===== config.mk =====
export PLATFORM = ihp-sg13g2
export DESIGN_NAME = uart_tx_arbiter
export DESIGN_NICKNAME = d
export VERILOG_FILES = /design/src/rtl/uart_tx_arbiter.sv
export SDC_FILE = /design/constraint.sdc
export NUM_CORES = 1
export LEC_CHECK = 0
export BUFFER_PORTS_ARGS = -buffer_cell sg13g2_buf_2
export CORE_MARGIN = 20
export CORE_UTILIZATION = 45
export CTS_CLUSTER_SIZE = 4
export DETAILED_ROUTE_END_ITERATION = 12
export HOLD_SLACK_MARGIN = 0.15
export PLACE_DENSITY = 0.77
export SLEW_MARGIN = 20
export SYNTH_ARGS = -nofsm -noshare
export SYNTH_HDL_FRONTEND = slang
export SYNTH_SLANG_ARGS = --single-unit

===== constraint.sdc =====
create_clock -name i_clk -period 1.1 [get_ports i_clk]
set_input_delay 0.22 -clock i_clk [delete_from_list [all_inputs] [get_ports i_clk]]
set_output_delay 0.22 -clock i_clk [all_outputs]
set_load 0.02 [all_outputs]

===== src/rtl/uart_tx_arbiter.sv =====
// Round-robin arbiter feeding one uart_tx serializer from NUM_REQ byte producers.
// Optional packet lock (UART_ARB_LOCK_EN) keeps the line with one requester.
module uart_tx_arbiter #(
   parameter  int NUM_REQ    = 4,
   parameter  int GAP_CYCLES = 87,
   localparam int IDW        = $clog2(NUM_REQ)
) (
   input  logic                 i_clk,
   input  logic                 i_rst,
   input  logic [NUM_REQ-1:0]   i_req,
   input  logic [8*NUM_REQ-1:0] i_byte,
   output logic [NUM_REQ-1:0]   o_ack,
   output logic [NUM_REQ-1:0]   o_done,
   output logic                 o_Tx_Dv,
   output logic [7:0]           o_Tx_Byte,
   input  logic                 i_Tx_Active,
   input  logic                 i_Tx_Done,
`ifdef UART_ARB_LOCK_EN
   input  logic [NUM_REQ-1:0]   i_lock,
`endif
   output logic                 o_busy,
   output logic [IDW-1:0]       o_grant_id
);

   localparam int CW     = (GAP_CYCLES > 0) ? $clog2(GAP_CYCLES + 1) : 1;
   localparam int GAP_LD = (GAP_CYCLES > 0) ? GAP_CYCLES - 1 : 0;

   typedef enum logic [1:0] {IDLE, SEND, GAP} state_t;

   state_t               state_q, state_d;
   logic [IDW-1:0]       rr_q, rr_d;
   logic [IDW-1:0]       gid_q, gid_d;
   logic [7:0]           byte_q, byte_d;
   logic                 dv_q, dv_d;
   logic [NUM_REQ-1:0]   ack_q, ack_d;
   logic [NUM_REQ-1:0]   done_q, done_d;
   logic [CW-1:0]        cnt_q, cnt_d;
   logic [NUM_REQ-1:0]   elig;
   logic                 found;
   logic [IDW-1:0]       sel;
   logic [IDW-1:0]       rr_nxt;
   logic                 keep_lock;
`ifdef UART_ARB_LOCK_EN
   logic                 lk_q, lk_d;
   logic [IDW-1:0]       lkid_q, lkid_d;
`endif

   // A held lock narrows the eligible set to the owner only.
   always_comb begin
      elig      = i_req;
      keep_lock = 1'b0;
`ifdef UART_ARB_LOCK_EN
      if (lk_q && i_lock[lkid_q])
         elig = i_req & (NUM_REQ'(1) << lkid_q);
      keep_lock = i_lock[gid_q];
`endif
   end

   always_comb begin
      int j;
      found = 1'b0;
      sel   = '0;
      j     = 0;
      for (int i = 0; i < NUM_REQ; i++) begin
         j = int'(rr_q) + i;
         if (j >= NUM_REQ)
            j = j - NUM_REQ;
         if (!found && elig[IDW'(j)]) begin
            found = 1'b1;
            sel   = IDW'(j);
         end
      end
   end

   assign rr_nxt = (gid_q == IDW'(NUM_REQ - 1)) ? '0 : gid_q + 1'b1;

   always_comb begin
      state_d = state_q;
      rr_d    = rr_q;
      gid_d   = gid_q;
      byte_d  = byte_q;
      dv_d    = 1'b0;
      ack_d   = '0;
      done_d  = '0;
      cnt_d   = cnt_q;
`ifdef UART_ARB_LOCK_EN
      lk_d    = lk_q;
      lkid_d  = lkid_q;
`endif
      unique case (state_q)
         IDLE: begin
`ifdef UART_ARB_LOCK_EN
            if (lk_q && !i_lock[lkid_q])
               lk_d = 1'b0;
`endif
            if (found && !i_Tx_Active) begin
               dv_d       = 1'b1;
               ack_d[sel] = 1'b1;
               gid_d      = sel;
               byte_d     = i_byte[8*sel +: 8];
               state_d    = SEND;
            end
         end
         SEND: begin
            if (i_Tx_Done) begin
               done_d[gid_q] = 1'b1;
               if (!keep_lock)
                  rr_d = rr_nxt;
`ifdef UART_ARB_LOCK_EN
               lk_d   = keep_lock;
               lkid_d = gid_q;
`endif
               cnt_d   = CW'(GAP_LD);
               state_d = (GAP_CYCLES > 0) ? GAP : IDLE;
            end
         end
         GAP: begin
            if (cnt_q == '0)
               state_d = IDLE;
            else
               cnt_d = cnt_q - 1'b1;
         end
         default: state_d = IDLE;
      endcase
   end

   always_ff @(posedge i_clk or posedge i_rst) begin
      if (i_rst) begin
         state_q <= IDLE;
         rr_q    <= '0;
         gid_q   <= '0;
         byte_q  <= 8'h00;
         dv_q    <= 1'b0;
         ack_q   <= '0;
         done_q  <= '0;
         cnt_q   <= '0;
`ifdef UART_ARB_LOCK_EN
         lk_q    <= 1'b0;
         lkid_q  <= '0;
`endif
      end else begin
         state_q <= state_d;
         rr_q    <= rr_d;
         gid_q   <= gid_d;
         byte_q  <= byte_d;
         dv_q    <= dv_d;
         ack_q   <= ack_d;
         done_q  <= done_d;
         cnt_q   <= cnt_d;
`ifdef UART_ARB_LOCK_EN
         lk_q    <= lk_d;
         lkid_q  <= lkid_d;
`endif
      end
   end

   assign o_ack      = ack_q;
   assign o_done     = done_q;
   assign o_Tx_Dv    = dv_q;
   assign o_Tx_Byte  = byte_q;
   assign o_busy     = (state_q != IDLE);
   assign o_grant_id = gid_q;

endmodule


# After elaboration in Yosys (flattened, before gate mapping)

Index checks and enable logic that the tools add are counted.

Register bits: 30
Input port bits: 40
Word-level logic and storage cells: 97

Add/sub/neg operators: 9
Order comparisons: 12
Equal/unequal tests: 7
Shift operators: 1
Muxes and demuxes: 42
Reductions and logical operators: 18

Operators by type and width:

| kind                                                       | count |
|---|---|
| indexed part select 32 x 6 -> 8 bit                        | 1 |
| two-way mux 2 bit                                          | 12 |
| less-than comparator 2 x 4 -> 1 bit, second input constant | 4 |
| two-way mux 1 bit                                          | 16 |
| two-way mux 4 bit                                          | 4 |
| two-way mux 7 bit                                          | 2 |
| one-hot mux 7 bit (2 select lines)                         | 1 |
| >= comparator 3 bit, second input constant                 | 3 |
| binary-select mux 1 bit (select 2 bit)                     | 4 |
| inequality test 2 bit, second input constant               | 4 |
| subtractor 2 x 1 -> 2 bit, second input constant           | 4 |
| zero test 7 bit                                            | 1 |
| subtractor 7 x 1 -> 7 bit, second input constant           | 1 |
| adder 2 x 2 -> 3 bit, second input constant                | 2 |
| logical AND 1 bit                                          | 6 |
| less-than comparator 2 x 3 -> 1 bit, second input constant | 2 |
| one-hot mux 2 bit (3 select lines)                         | 1 |
| AND reduction 3 bit                                        | 2 |
| demux 1 bit (select 2 bit)                                 | 2 |
| == test 2 bit, second input constant                       | 2 |
| >= comparator 2 x 1 -> 1 bit, second input constant        | 2 |
| zero test 1 bit                                            | 4 |
| AND reduction 2 bit                                        | 2 |
| nonzero test 2 bit                                         | 2 |
| other kinds (5)                                            | 5 |

# Depth between registers and ports, before layout

Depth after elaboration: 21
Gate-level depth with buffers: 8

# Worst setup path before layout

No wires, ideal clock.

Kind: reg2reg
Start point: register rr_q[1]
End point: register byte_q[0] (netlist: o_Tx_Byte[0])
Setup time: 0.138 ns
Arrival: 0.996 ns
Required time: 0.962 ns
Slack: -0.034 ns
Cell stages (with the launch flop): 7
Clock period less this slack: 1.134 ns
Path through: dfrbpq_1 nand2b_1 a21oi_2 nor3_2 buf_8 a21oi_1 a221oi_1

Word-level cells in the longest chain between the ends: 17
Elaborated cells on any way between the ends: 44
Those cells by class: add/sub: 7; order compare: 4; shift: 1; mux: 24; reduce/logical: 8

RTL lines:

| element                                                       | line | text |
|---|---|---|
| start: declaration                                            | 31   | `logic [IDW-1:0] rr_q, rr_d;` |
| start signal: assignment                                      | 143  | `rr_q <= rr_d;` |
| branches (longest 17 deep; another with adder 2 x 1 -> 3 bit) | --   |  |
| end signal: assignment                                        | 145  | `byte_q <= byte_d;` |
| end: declaration                                              | 33   | `logic [7:0] byte_q, byte_d;` |

Parallel ways; which one is timed is not known. The select of a mux whose other input is x is not followed.
A chain may end at the register's enable or synchronous reset.

# Worst setup path in the final report

Start point: register state_q[1]
End point: register ack_q[2] (netlist: o_ack[2])

Word-level cells in the longest chain between the ends: 2

RTL lines:

| element                  | line | text |
|---|---|---|
| start: declaration       | 30   | `state_t state_q, state_d;` |
| start signal: assignment | 142  | `state_q <= state_d;` |
| zero test 2 bit          | 90   | `unique case (state_q)` |
| two-way mux 4 bit        | 90   |  |
| net ack_d[2]             | 35   | `logic [NUM_REQ-1:0] ack_q, ack_d;` |
| end signal: assignment   | 147  | `ack_q <= ack_d;` |
| end: declaration         | 35   |  |

The timed path passes the listed nets, and every way through them passes these cells.

==> results_dict.tcl <==
set metrics [dict create \
    setup_viol 0 \
    synth_area_per_cell_sq_um 17.02 \
    cp_slowest_cell "or3_1" \
    num_rows 19 \
    cts_tree "done" \
    place_ws_ns -0.1102 \
    crit_buf_inv 3 \
    relSlewSlack_pct 88.18 \
    critPathTopFamily "simple AND/OR/NAND/NOR gates" \
    worst_hold_slack_ns 0.1829 \
    ys_top_cells_by_count "dfrbpq_1 (30), o21ai_1 (20), nor2_1 (18)" \
    wire_per_inst_microns 23.67 \
    startpoint_type "flop" \
    critPathArrivalTime_ns 1.18 \
    clkTransAtPathRegs_ns 0.04 \
    irDropWorstVdd_mv 5.823 \
    finalClockSkew_ns 0.005158 \
    min_period_ns 1.084 \
    p_seq_share_pct 50.4 \
    slew_viol_final 0 \
    ys_seq_area_share_pct 53.64 \
    finalWorstSetupSlack_ns 0.01649 \
    yosys.area.top_type "dfrbpq_1" \
    area_delta_synth_final_pct 39.60 \
    fin_nets 310 \
    synth_top_area_share_pct 53.64 \
    grt_overflow 0 \
    cts.htree.levels 3 \
    worstPathRequired_ns 1.20 \
    worst_path_largest_cell_delay_ns 0.19 \
    synthCells 161 \
    critPathKind "flop to flop" \
    rsz0062_at_grt "yes" \
    cts.path.max_buffers 2 \
    synth_area_sq_um 2740 \
    end_kind "flop" \
    total_leakage_power_uw 0.1341 \
    hold_class "input port to flop" \
    yosysUniqueCellTypes 29 \
    clkPwrFrac_pct 15.1 \
    dp_cells 254 \
    power-per-cell-area_nw_per_um2 1074 \
    grt_pass1_vias 1603 \
    worst_pin_slew_ns 0.2963 \
    n_tap_cell 0 \
    p_comb_share_pct 34.5 \
    clkLatencyLatePin_ns 0.21 \
    cap_viol_max_count 0 \
    fin_cells 275 \
    drt_iter0_drc 50 \
    drv_fanout 0 \
    clockRootBuffer "buf_4" \
    die_y_microns 118.0 \
    initial_core_util_pct 49.06 \
    grt_antenna_before_repair 0 \
    numCtsBuffers 9 \
    dieArea_sq_um 13930 \
    place_hpwl_microns 5237 \
    syn-num-nets 201 \
    final_util_pct 68.49 \
    ant_nets 0 \
    synth_seq_cells 30 \
    drive_gt1_share_pct 33.82 \
    grt_pass1_wl_microns 10120 \
    crit_path_max_fanout 8 \
    synth_most_common_cell "dfrbpq_1" \
    cts_num_sinks 30 \
    drc 0 \
    totalWireLength_microns 6508 \
    gp_congestion 0.5648 \
    antenna_cells 0 \
    hold_buffers 0 \
    fillers 280 \
    fin_crit_sh_pct 98.50 \
    cellInternalPower_uw 2918 \
    synthFlopType "dfrbpq_1" \
    fp.coreArea_sq_um 5585 \
    die_w_microns 118.0 \
    max_freq_mhz 922.9 \
    seqCellArea_sq_um 1471 \
    io_pins 60 \
    path_cells "or2_1 > or3_1 > buf_2 > nor3_2 > buf_8 > buf_1 > and2_1" \
    routed-via-count 1539 \
    switching_share_pct 28.98 \
    firstDrtPassIters 4 \
    ys_top_cells_by_area "dfrbpq_1 (54%), o21ai_1 (6.6%), a221oi_1 (5.3%)" \
    hold_viol_final 0 \
    status "complete, no violations" \
    vias_per_cell 5.596 \
    multi_input_area_sq_um 1205 \
    track_usage_pct 6.655 \
    yosys_warnings 1 \
    grt_max_degree 9 \
    power.switching_uw 1191 \
    port_buffers 59 \
]
-- final cells by class --
class / count / share of cell area (%)
clock inverters: 2 / 0.2846
clock buffers: 14 / 4.364
repair buffers: 103 / 24.19
inverters: 8 / 1.186
flip-flops and latches: 30 / 38.47
multi-input cells: 118 / 31.50
-- stage by stage --
| stage | power, uW | setup TNS (ns) | area, sq um |
|---|---|---|---|
| floorplan | 2851 | 0 | 2743 |
| global placement | 3417 | -0.6226 | 3569 |
| detailed placement | 3444 | -1.010 | 3569 |
| CTS | 4071 | -0.03160 | 3747 |
| global route | 4336 | -0.1595 | 3825 |
| finish | 4108 | 0 | 3825 |
-- worst reg2reg max path, stage by stage, from the launching register on --
cell and delay [ns]:
dfrbpq_1 0.17, or2_1 0.12, or3_1 0.19, buf_2 0.10, nor3_2 0.12, buf_8 0.12, buf_1 0.07, and2_1 0.08
-- final timing paths --
| kind | cells after the start | end | slack (ns) | from |
|---|---|---|---|---|
| worst max-delay path | 7 | o_ack[2] | 0.02 | state_q[1] |
| max in group asynchronous | 3 | o_ack[3] | 0.49 | i_rst |
| min in group asynchronous | 2 | o_Tx_Dv | 0.30 | i_rst |
| worst min register to register | 2 | cnt_q[3] | 0.29 | cnt_q[3] |
| worst max register to register | 7 | o_ack[2] | 0.02 | state_q[1] |
| worst min-delay path | 3 | o_Tx_Byte[7] | 0.18 | i_byte[7] |
-- routing by layer --
| metal | vias up | GRT usage, % | routed length (microns) |
|---|---|---|---|
| Metal1 | 833 | - | - |
| Metal2 | 684 | 17.30 | 3717 |
| Metal3 | 22 | 10.14 | 2674 |
| Metal4 | 0 | 0.1024 | 116 |
| Metal5 | - | 0 | 0 |
-- cells in the final DEF, fill, tap and decap left out, drive strengths merged --
cell / n
buf: 117
dfrbpq: 30
o21ai: 20
nor2: 18
nand2: 16
a21oi: 14
a221oi: 10
inv: 10
or4: 9
nand2b: 5
nor3: 5
and2: 4
nor2b: 4
nor4: 3
a21o: 2
or3: 2
or2: 1
and3: 1
nand3: 1
nand4: 1
xnor2: 1
a22oi: 1
-- sequential cells by signal, summed over array words and instances, names as in the netlist --
register	count
cnt_q	7
o_Tx_Byte	8
o_Tx_Dv	1
o_ack	4
o_done	4
o_grant_id	2
rr_q	2
state_q	2
-- power by group through the flow --
stage | Sequential (uW) | Clock (uW) | Combinational [uW]
global placement | 2080 | 0 | 1330
finish | 2070 | 621 | 1420
CTS | 2070 | 629 | 1370
floorplan | 2210 | 0 | 639
detailed placement | 2090 | 0 | 1360
global route | 2100 | 681 | 1560
-- repair_timing --
action	4_1_cts	5_1_grt
gates cloned	0	0
setup buffers	0	5
endpoints found under the setup margin	2	14
gates resized for setup	0	9
pin swaps	0	6
-- logic make-up (layout without fill, tap and decap cells) --
logic type / Yosys count / in the layout / share of synthesized area, %
AND/OR/NAND/NOR: 70 / 70 / 23.84
AO/OA/AOI/OAI: 47 / 47 / 18.28
flip-flops: 30 / 30 / 53.64
buffers and inverters: 13 / 127 / 3.709
XOR/XNOR: 1 / 1 / 0.5298
(Power assumes the default switching activity.)
